**src/rtl/rca_behavioural.sv**
```systemverilog
// Registered WIDTH-bit ripple-carry adder with carry-in, carry-out and signed overflow.
// Latency: one clock from an in_valid edge to s/cout/ovf/out_valid.
// No backpressure: a new operand set is accepted on every in_valid cycle.
//
// Ports:
//   clk        rising-edge clock for all state
//   rst_n      synchronous active-low reset; clears every output and wins over in_valid
//   in_valid   a/b/cin are meaningful this cycle; capture their sum on this edge
//   a, b       WIDTH-bit operands (unsigned; also read as two's complement for ovf)
//   cin        carry into bit 0
//   s          registered low WIDTH bits of a+b+cin
//   cout       registered carry out of the MSB
//   ovf        registered two's-complement overflow (carry into MSB ^ carry out of MSB)
//   out_valid  s/cout/ovf were captured on the previous edge
module rca_behavioural #(
    parameter int WIDTH = 4
) (
    input  logic             clk,
    input  logic             rst_n,
    input  logic             in_valid,
    input  logic [WIDTH-1:0] a,
    input  logic [WIDTH-1:0] b,
    input  logic             cin,
    output logic [WIDTH-1:0] s,
    output logic             cout,
    output logic             ovf,
    output logic             out_valid
);

    // c[i] is the carry into bit i; c[WIDTH] is the carry out of the MSB.
    logic [WIDTH:0]   c;
    logic [WIDTH-1:0] sum_comb;
    logic             ovf_comb;

    assign c[0] = cin;

    // One full adder per bit; the carry ripples through the whole chain
    // with no lookahead, so the critical path is WIDTH carry stages.
    for (genvar i = 0; i < WIDTH; i++) begin : g_fa
        logic p;
        assign p           = a[i] ^ b[i];
        assign sum_comb[i] = p ^ c[i];
        assign c[i+1]      = (a[i] & b[i]) | (c[i] & p);
    end

    // Signed overflow: the MSB received a carry it did not pass on, or
    // passed on a carry it did not receive.
    assign ovf_comb = c[WIDTH] ^ c[WIDTH-1];

    // Result registers only load on in_valid, so unknown operands on idle
    // cycles never reach the held outputs.
    always_ff @(posedge clk) begin
        if (!rst_n) begin
            s    <= '0;
            cout <= 1'b0;
            ovf  <= 1'b0;
        end else if (in_valid) begin
            s    <= sum_comb;
            cout <= c[WIDTH];
            ovf  <= ovf_comb;
        end
    end

    always_ff @(posedge clk) begin
        if (!rst_n) begin
            out_valid <= 1'b0;
        end else begin
            out_valid <= in_valid;
        end
    end

endmodule

```
**config.mk**
```make
export PLATFORM = asap7
export DESIGN_NAME = rca_behavioural
export DESIGN_NICKNAME = d
export VERILOG_FILES = /design/src/rtl/rca_behavioural.sv
export SDC_FILE = /design/constraint.sdc
export NUM_CORES = 1
export LEC_CHECK = 0
export BUFFER_PORTS_ARGS = -buffer_cell BUFx3_ASAP7_75t_R
export CAP_MARGIN = 20
export CORE_AREA = 1 1 5.1 5.3
export CORNER = TC
export DETAILED_ROUTE_END_ITERATION = 8
export DIE_AREA = 0 0 6.1 6.3
export SYNTH_ARGS = -nofsm -noshare
export SYNTH_HDL_FRONTEND = slang
export SYNTH_SLANG_ARGS = --single-unit
```
**constraint.sdc**
```tcl
# times in ps, capacitances in fF
create_clock -name clk -period 350 [get_ports clk]
set_input_delay 87.5 -clock clk [delete_from_list [all_inputs] [get_ports clk]]
set_output_delay 87.5 -clock clk [all_outputs]
set_load 1 [all_outputs]
```
; Word-level counts from Yosys, hierarchy flattened
; Cells that the tools add are included.
[totals]
memories = 0
latchBits = 0
mem_bits_rw = 0
mem_bits_ro = 0
wordCells = 25
register_bits = 7
inputBits = 12
[op_classes]
eq_ne = 0
n_reduce_logical = 0
n_addsub = 0
n_mux = 0
magnitude_cmp = 0
multipliers = 0
div = 0
bitwise_logic = 21
n_shift = 0
[ops]
columns = op, count
row1 = 1-bit bitwise XOR, 9
row2 = 1-bit AND, 8
row3 = 1-bit OR, 4

; Depth between registers and ports, before layout
; Gate-level depths: netlist of run 1.
[logic_depth]
depth_word = 10
mapped_depth = 9

; Worst setup path before layout of run 1
; Ideal clock, no wire load.
[synth_timing]
kind = in2reg
start = in b[0]
end = reg s[3]
arrival_time_ps = 292.5
n_path_buf = 0
required_ps = 329.9
stages = 9
setup_slack_ps = 37.4
path_cell_list = FAx1 INVx1 FAx1 FAx1 INVx1 FAx1 INVx1 NAND2x1 OA211x2
[synth_via]
elab_chain_len = 8
elab_cells_between_ends = 9
classes_between = 9 x bitwise
[synth_rtl]
columns = item, line
row1 = from (decl), 22  ; input logic [WIDTH-1:0] b,
row2 = 1-bit bitwise XOR, 41  ; assign p = a[i] ^ b[i];
row3 = 1-bit AND, 43  ; assign c[i+1] = (a[i] & b[i]) | (c[i] & p);
row4 = 1-bit OR *, 43
row5 = 1-bit AND *, 43
row6 = 1-bit OR *, 43
row7 = 1-bit AND *, 43
row8 = 1-bit OR *, 43
row9 = 1-bit bitwise XOR *, 42  ; assign sum_comb[i] = p ^ c[i];
row10 = net sum_comb[3], 32  ; logic [WIDTH-1:0] sum_comb;
row11 = to (signal assigned), 58  ; s <= sum_comb;
row12 = to (decl), 24  ; output logic [WIDTH-1:0] s,
; The timed path passes the listed nets; every way through them passes the cells marked *.
; A chain may end at the register's enable or synchronous reset.

; Worst setup path after layout of run 1
; Ends and elaborated chain as after synthesis.

==> results by group, run 1 <==
Floorplan
  • Die area: 38.43 sq um
  • I/O pins: 19
  • X dimension of the die: a little over 6 um
  • Core box area: 16.40 sq um
  • Cell Rows: 15
  • Initial Util: 0.3342
  • Chip Height: 6.300 um

Run status
  • Outcome: finished, final reports clean

Worst setup path
  • Reg2Reg Depth: 3
  • Worst Path Max Fanout: 2
  • Data required, critical path: 381 ps
  • Kind of critical path: in2reg
  • Arr. time, crit path: 326 ps
  • Startpoint type of the worst setup path: input pin
  • Setup crit end kind: register

Clocking
  • H-tree depth: 1
  • Clock transition at path regs: 15 ps
  • CTS Hold Bufs: 0
  • Worst-Skew Late Latency: 36 ps
  • Clock root buffer: BUFx2
  • Post-CTS Setup Bufs: 0
  • Num CTS Buffers: 3
  • Clk sink count: 7
  • CTS tree: built
  • Clock Path Buffers: 2
  • Post-CTS Resized: 0

GRT
  • Largest net degree at the start of global routing: 15
  • GRT overflow: 0
  • Vias in the first global route: roughly 410
  • Gr usage total: 0.03063
  • Global-route wire length before repair: 144 um

Worst hold path
  • Hold path depth: 2
  • Hold Path Class: in2reg

Synthesis
  • Area contributors post-synth: DFFHQNx1 (37%), FAx1 (15%), OA211x2 (15%)
  • Post-Syn Area per Cell: approximately 0.13 sq um
  • Register area share after synthesis: 0.3723
  • YS warnings: 1
  • Yosys top cell area share: 0.3723
  • Synth Register Bits: 7
  • Yosys cell types: 10
  • Syn Nets: 59
  • Cell count after synthesis: 43
  • Mapped cell area: 5.482 sq um
  • Yosys top cell by area: DFFHQNx1

Timing
  • Slew Viols, Final: 0
  • Max-slew headroom: 0.8565
  • Slew @ Worst Pin: 45.91 ps
  • Setup ws final: 54.31 ps
  • Clk_skew: 0 ps
  • Fmax achieved: about 3400 MHz
  • Final setup fails: 0
  • Final Hold Violating Endpoints: 0
  • Period utilization: 0.8448
  • RSZ-0062 raised after global routing: no
  • Final setup TNS: 0 ps
  • Minimum clock period: 295.7 ps

Pwr
  • Maximum VDD drop: around 1.7 mV
  • Leakage: 5.968 nW
  • Tot Pwr: about 0.000065 W
  • Pwr/cell area: 8046 mW/mm^2

Detailed routing
  • Via density: 3.904
  • Vias: 367
  • DRT Pass-1 Iters: 3
  • DRT iter0 DRCs: 6
  • DRC: 0
  • WL/cell: 0.8404 um
  • Routed wire length: 79 um
  • ANT nets after route: 0

Run
  • Max Cap Violations: 0

Placed design
  • GPL Wtd Cong: roughly 0.48
  • DP HPWL: 73.20 um
  • Pre-CTS setup slack: 11.07 ps
  • Buffers on Ports: 18

Finish
  • Area grow syn2layout: 47.34%
  • Final net count: 81
  • Fraction of layout cells with a size suffix above 1: 0.5156
  • Final core occ: 0.4924
  • # diodes: 0
state kept, by name (all words and copies together) (netlist names):
register,count
ovf,1
out_valid,1
s,4
cout,1
metrics by stage:
stage | std cells | hold slack (ps) | area, sq um
6_report | 94 | 75.65 | 8.077
5_1_grt | 94 | 74.89 | 8.077
4_1_cts | 94 | 75.55 | 8.077
3_5_place_dp | 90 | 75.68 | 7.786
3_3_place_gp | 90 | 75.89 | 7.786
2_1_floorplan | 43 | 76.88 | 5.482
final timing paths:
path | startpoint | to | slack [ps]
max | b[0] | s[3] | 54
min | rst_n | out_valid | 76
max reg2reg | ovf | ovf | 244
min reg2reg | s[3] | s[3] | 76
worst max-delay path: stages:
cell and delay, ps:
BUFx3 16, FAx1 22, INVx1 17, FAx1 29
FAx1 29, INVx1 22, FAx1 42, INVx1 15
NAND2x1 9, OA211x2 37
area by class of cell:
cell class	instances	area, sq um
sequential	7	2.041
multi-input combinational	19	2.566
fill	107	8.325
timing repair buffer	18	1.575
clock buffer	4	0.2916
tap	30	0.8748
inverter	16	0.7290
synthesized netlist by cell type, drive strengths merged:
library cell,count
NOR3,1
AND2,1
BUF,1
OA211,7
NAND2,5
DFFHQN,7
FA,4
INV,16
OAI21,1
logic make-up after synthesis:
kind of cell	Yosys count	share of synthesized area
buffers and inverters	17	0.1596
AO/OA/AOI/OAI	8	0.1702
AND/OR/NAND/NOR	7	0.1489
flip-flops	7	0.3723
adder cells (fa/ha/maj)	4	0.1489
where the power goes:
part / switching, W / internal [W] / leakage [nW]
combinational: 0.00000858 / 0.00000999 / 4.10
sequential: 0.000000510 / 0.0000261 / 1.59
clock: 0.00000828 / 0.0000115 / 0.273
total: 0.0000174 / 0.0000476 / 5.97
per-layer routing:
metal | up-vias | wire length, um | GRT usage
M1 | 160 | - | -
M2 | 181 | 27 | 0.05057
M3 | 21 | 28 | 0.04557
M4 | 5 | 19 | 0.03096
M5 | 0 | 4 | 0.02938
M6 | 0 | 0 | 0
M7 | - | 0 | 0
cell usage in the layout (no fill, tap or decap):
cell / synthesis / routed
AND2x2: 1 / 1
OA211x2: 7 / 7
OAI21x1: 1 / 1
BUFx2: 0 / 4
NAND2x1: 5 / 5
BUFx3: 0 / 18
FAx1: 4 / 4
DFFHQNx1: 7 / 7
INVx2: 2 / 2
INVx1: 14 / 14
NOR3x2: 1 / 1
Power figures use the tool's default switching activity.
==> run 2, diff against run 1 <==
==> constraint.sdc (replaced) <==
# times in ps, capacitances in fF
create_clock -name clk -period 270 [get_ports clk]
set_input_delay 67.5 -clock clk [delete_from_list [all_inputs] [get_ports clk]]
set_output_delay 67.5 -clock clk [all_outputs]
set_load 1 [all_outputs]
==> run 2 against run 1 <==
  * The run now ends with negative setup slack unresolved
  * Critical path depth unchanged
  * Critical path type unchanged
  * Total power up 52%
  * Wire length up 10%
  * Worst hold slack worse by 22 ps
  * Worst setup slack worse by 62 ps
  * Critical endpoint unchanged
==> results by group, run 2 (same netlist as run 1, synthesis figures left out) <==
Run status
  • Outcome: finished with violations
  • Failing checks: negative setup slack

Worst setup path
  • Arr. time, crit path: 310 ps (-16 ps)
  • Slowest-stage cell, CP: FAx1
  • Worst Path Max Fanout: 2 (unchanged)
  • Worst-path cell chain: BUFx12f, FAx1, INVx1, FAx1, FAx1, INVx1, FAx1, INVx1, NAND2x1, OA211x2
  • Setup crit end kind: register
  • Most frequent CP cell: FAx1
  • Startpoint type of the worst setup path: input pin
  • CP peak stage delay: 46 ps (+4 ps)
  • Kind of critical path: in2reg
  • Data required, critical path: 302 ps (-78 ps)

Finish
  • Biggest register: s
  • Commonest non-fill, non-tap cell in the layout: BUFx3
  • Fraction of layout cells with a size suffix above 1: 0.5156 (unchanged)
  • Commonest cells after routing, fill and taps aside: BUFx3 (15), INVx1 (14), OA211x2 (7), DFFHQNx1 (7), NAND2x1 (5)
  • Max reg flops: 4 (unchanged)
  • # diodes: 0 (unchanged)
  • Multi-input gate area: 2.566 sq um (unchanged)
  • Filler cell count: 83 (-22%)
  • Reg area: 2.041 sq um (unchanged)
  • Fin area: 8.471 sq um (+4.9%)
  • Final net count: 81 (unchanged)
  • Area grow syn2layout: 54.52%

Clocking
  • CTS Hold Bufs: 0 (unchanged)
  • CTS tree: built
  • Post-CTS Setup Bufs: 0 (unchanged)
  • Num CTS Buffers: 3 (unchanged)
  • Clk sink count: 7 (unchanged)
  • Worst-Skew Late Latency: 37 ps (about the same)
  • Clock transition at path regs: 17 ps (+2 ps)
  • Clock Path Buffers: 2 (unchanged)
  • Clock root buffer: BUFx2
  • H-tree depth: 1 (unchanged)

Worst hold path
  • Hold Path Class: in2reg

Floorplan
  • Cell Rows: 15 (unchanged)
  • Initial Util: 0.3342 (unchanged)
  • Chip Height: 6.300 um (unchanged)
  • Core box area: 16.40 sq um (unchanged)
  • Die area: 38.43 sq um (unchanged)
  • I/O pins: 19 (unchanged)
  • X dimension of the die: 6.100 um (unchanged)

Detailed routing
  • Vias: 381 (+3.8%)
  • Via density: 4.053 (+3.8%)
  • ANT nets after route: 0 (unchanged)
  • DRT iter0 DRCs: 18 (+12)
  • Routed wire length: 87 um (+10%)
  • DRT Pass-1 Iters: 2 (-1)
  • WL/cell: 0.9255 um (+10%)
  • DRC: 0 (unchanged)

GRT
  • Gr usage total: 0.03254 (+0.001908)
  • Vias in the first global route: 361 (-13%)
  • Global-route wire length before repair: 146 um (+1.4%)
  • Largest net degree at the start of global routing: 15 (unchanged)
  • GRT overflow: 0 (unchanged)

Pwr
  • Psw: 0.00002424 W (+39%)
  • Switching portion of total power: 0.2456 (-0.02184)
  • Sequential share of power: 0.349 (-0.061)
  • Clock power share: 0.395 (+0.091)
  • Pwr/cell area: 11650 mW/mm^2 (+45%)
  • Maximum VDD drop: 3.102 mV (+84%)
  • Logic pwr share: 0.256 (-0.030)
  • Leakage: 6.649 nW (+11%)
  • Int Power: 0.00007446 W (+56%)

Placed design
  • Placed instance area: 7.786 sq um (unchanged)
  • DP HPWL: 75.10 um (+2.6%)
  • Buffers on Ports: 18 (unchanged)
  • GPL Wtd Cong: 0.4700 (-1.4%)
  • Pre-CTS setup slack: -50.21 ps (-61.28 ps)

Timing
  • RSZ-0062 raised after global routing: yes
  • Final setup fails: 1 (+1)
  • Final Hold Violating Endpoints: 0 (unchanged)
  • Period utilization: 1.028
  • Fmax achieved: 3601 MHz
  • Clk_skew: 0 ps (unchanged)
  • Setup ws final: -7.692 ps (-62.00 ps)
  • Slew @ Worst Pin: 47.34 ps (+1.427 ps)
  • Slew Viols, Final: 0 (unchanged)
  • Minimum clock period: roughly 280 ps
  • Max-slew headroom: 0.8521 (-0.004460)

Run
  • Max Cap Violations: 0 (unchanged)
[run 2: power groups by stage]
stage / Sequential [W] / Clock (W) / Combinational [W]
6_report: 0.0000344 / 0.0000390 / 0.0000253
5_1_grt: 0.0000345 / 0.0000409 / 0.0000266
4_1_cts: 0.0000345 / 0.0000394 / 0.0000256
3_5_place_dp: 0.0000354 / 0 / 0.0000245
3_3_place_gp: 0.0000354 / 0 / 0.0000244
2_1_floorplan: 0.0000353 / 0 / 0.0000153
[run 2: metal layers]
layer / vias to the layer above / wire [um] / global-route usage
M1: 161 / - / -
M2: 191 / 32 / 0.05761
M3: 23 / 33 / 0.04312
M4: 6 / 16 / 0.04014
M5: 0 / 5 / 0.02720
M6: 0 / 0 / 0
M7: - / 0 / 0
[run 2: through the flow]
stage	total power (W)	util	std cells	hold WS (ps)	setup TNS (ps)
finish	0.00009871	0.5164	94	53.69	-7.692
global route	0.0001020	0.5164	94	52.10	-14.22
CTS	0.00009944	0.5164	94	53.29	-9.566
detailed placement	0.00005987	0.4747	90	75.82	-79.04
global placement	0.00005974	0.4747	90	75.93	-76.90
floorplan	0.00005068	-	43	73.55	-22.62
[run 2: layout make-up]
cell class,count,share of cell area
clock buffer,4,0.04991
inverter,16,0.08606
multi-input combinational,19,0.3029
sequential,7,0.2410
tap,30,0.1033
timing repair buffer,18,0.2169
[run 2: critical path, delay by kind of cell]
family / cells / cell delay, ps
adders and majority gates: 4 / 127
buffers and inverters: 4 / 71
AOI/OAI and AO/OA: 1 / 35
and+or+nand+nor: 1 / 9
[run 2: final timing paths]
path	from	to	slack, ps	depth (start not counted)
setup / recovery	cin	s[3]	-8	10
hold / removal	rst_n	out_valid	54	2
setup reg to reg	ovf	ovf	163	3
hold reg to reg	s[3]	s[3]	75	2
[run 2: timing repair]
item                                    CTS  global route
gates resized for setup                   6             0
hold endpoints to repair                  0             0
endpoints found under the setup margin    1             1
pin swaps                                 6             3
==> run 3, diff against run 2 <==
--- a/config.mk
+++ b/config.mk
@@ -5,12 +5,13 @@
 export SDC_FILE = /design/constraint.sdc
 export NUM_CORES = 1
 export LEC_CHECK = 0
-export BUFFER_PORTS_ARGS = -buffer_cell BUFx3_ASAP7_75t_R
 export CAP_MARGIN = 20
 export CORE_AREA = 1 1 5.1 5.3
 export CORNER = TC
+export CTS_BUF_LIST = BUFx4_ASAP7_75t_R
 export DETAILED_ROUTE_END_ITERATION = 8
 export DIE_AREA = 0 0 6.1 6.3
+export DONT_BUFFER_PORTS = 1
 export SYNTH_ARGS = -nofsm -noshare
 export SYNTH_HDL_FRONTEND = slang
 export SYNTH_SLANG_ARGS = --single-unit
==> run 3 against run 2 <==
  * The run now ends clean
  * Combinational power fell by 41%
  * Non-clock buffer count decreased by 18
  * Critical path type unchanged
  * Core utilization fell by 11 points
  * Critical path depth is 1 lower
  * Via count down 17%
  * Register-to-register slack worse by 2 ps
  * Sequential power about the same
==> results by group, run 3 (same netlist as run 1, synthesis figures left out) <==
Timing
  • Period utilization: 0.9152 (-0.1133)
  • Max-slew headroom: 0.8452 (-0.006854)
  • Final Hold Violating Endpoints: 0 (unchanged)
  • RSZ-0062 raised after global routing: no
  • Minimum clock period: 247.1 ps (-30.60 ps)
  • Final setup fails: 0 (-1)
  • Fmax achieved: 4047 MHz (+12%)
  • Slew Viols, Final: 0 (unchanged)
  • Clk_skew: 0 ps (unchanged)
  • Slew @ Worst Pin: 49.53 ps (+2.193 ps)

GRT
  • Vias in the first global route: 322 (-11%)
  • Largest net degree at the start of global routing: 15 (unchanged)
  • Gr usage total: 0.03064 (-0.001902)
  • Global-route wire length before repair: 135 um (-7.5%)
  • GRT overflow: 0 (unchanged)

Floorplan
  • Initial Util: 0.3342 (unchanged)
  • Chip Height: 6.300 um (unchanged)
  • Cell Rows: 15 (unchanged)
  • Core box area: 16.40 sq um (unchanged)
  • Die area: 38.43 sq um (unchanged)
  • X dimension of the die: 6.100 um (unchanged)
  • I/O pins: 19 (unchanged)

Worst setup path
  • Register-to-Register Setup Slack: 162 ps (-2 ps)
  • Setup crit end kind: register
  • Startpoint type of the worst setup path: input pin
  • Data required, critical path: 311 ps (+8 ps)
  • Kind of critical path: in2reg
  • Worst Path Max Fanout: 2 (unchanged)
  • Arr. time, crit path: 288 ps (-22 ps)

Detailed routing
  • DRC: 0 (unchanged)
  • WL/cell: 1.066 um (+15%)
  • DRT iter0 DRCs: 9 (-9)
  • Vias: 316 (-17%)
  • ANT nets after route: 0 (unchanged)
  • Routed wire length: 81 um (-6.9%)
  • Via density: 4.158 (+2.6%)
  • DRT Pass-1 Iters: 2 (unchanged)

Pwr
  • Maximum VDD drop: 2.015 mV (-35%)
  • Leakage: 4.135 nW (-38%)
  • Tot Pwr: 0.00008688 W (-12%)
  • Pwr/cell area: 13120 mW/mm^2 (+13%)

Clocking
  • Clock Path Buffers: 2 (unchanged)
  • Post-CTS Resized: 0 (-6)
  • H-tree depth: 1 (unchanged)
  • Clock root buffer: BUFx4
  • CTS Hold Bufs: 0 (unchanged)
  • Post-CTS Setup Bufs: 0 (unchanged)
  • Worst-Skew Late Latency: 45 ps (+8 ps)
  • Clk sink count: 7 (unchanged)
  • Clock transition at path regs: 12 ps (-4 ps)
  • CTS tree: built
  • Num CTS Buffers: 3 (unchanged)

Finish
  • Final net count: 63 (-22%)
  • Max reg flops: 4 (unchanged)
  • Final non-filler cell total: 76 (-19%)
  • # diodes: 0 (unchanged)
  • Filler cell count: 83 (unchanged)
  • Reg area: 2.041 sq um (unchanged)
  • Multi-input gate area: 2.566 sq um (unchanged)
  • Fraction of layout cells with a size suffix above 1: 0.3261 (-0.1895)
  • Commonest non-fill, non-tap cell in the layout: INVx1
  • Commonest cells after routing, fill and taps aside: INVx1 (14), OA211x2 (7), DFFHQNx1 (7), NAND2x1 (5)
  • Area grow syn2layout: 20.75%
  • Biggest register: s

Placed design
  • Placed Cells: 72 (-20%)
  • GPL Wtd Cong: 0.4979 (+5.9%)
  • Buffers on Ports: 0 (-18)
  • DP HPWL: 71.20 um (-5.2%)

Worst hold path
  • Hold Path Class: in2reg

Run status
  • Outcome: finished, final reports clean

Run
  • Max Cap Violations: 0 (unchanged)
-- run 3: worst max-delay path, stage by stage --
cell     delay (ps)
FAx1             19
INVx1            17
FAx1             30
FAx1             29
INVx1            23
FAx1             43
INVx1            15
NAND2x1           9
OA211x2          35
-- run 3: path summary, 6_finish.rpt --
path | startpoint | endpoint | depth (start not counted)
worst max-delay path | b[0] | s[3] | 9
worst max register to register | ovf | ovf | 3
worst min-delay path | rst_n | out_valid | 1
worst min register to register | s[2] | s[2] | 2
-- run 3: where the power goes --
group	switching [W]	internal (W)	leakage (nW)	total, W
combinational	0.00000792	0.00000709	2.07	0.0000150
sequential	0.000000669	0.0000339	1.59	0.0000346
clock	0.0000110	0.0000263	0.477	0.0000373
total	0.0000196	0.0000673	4.14	0.0000869
-- run 3: area by class of cell --
type / count / area share
multi-input cells: 19 / 0.3877
flip-flops and latches: 7 / 0.3084
well taps: 30 / 0.1322
inverters: 16 / 0.1101
clock buffers: 4 / 0.06167
-- run 3: per-stage QoR --
| step | setup WS (ps) | area (sq um) | utilization | setup TNS, ps | hold slack (ps) |
|---|---|---|---|---|---|
| after floorplan | -22.62 | 5.482 | - | -22.62 | 73.55 |
| final | 22.91 | 6.619 | 0.4036 | 0 | 25.58 |
| after global placement | -30.19 | 6.211 | 0.3787 | -33.71 | 74.17 |
| after global routing | 14.47 | 6.619 | 0.4036 | 0 | 24.76 |
| after detailed placement | -31.72 | 6.211 | 0.3787 | -36.32 | 74.46 |
| after CTS | 21.32 | 6.619 | 0.4036 | 0 | 25.34 |
-- run 3: metal layers --
metal  routed length (um)  up-vias  global-route usage  part of all wire
M7                      0        -                   0                 0
M6                      0        0                   0                 0
M5                      8        0             0.02938             0.099
M4                     18        9             0.03440              0.22
M3                     26       26             0.04068              0.32
M2                     27      157             0.05372              0.33
M1                      -      124                   -                 -
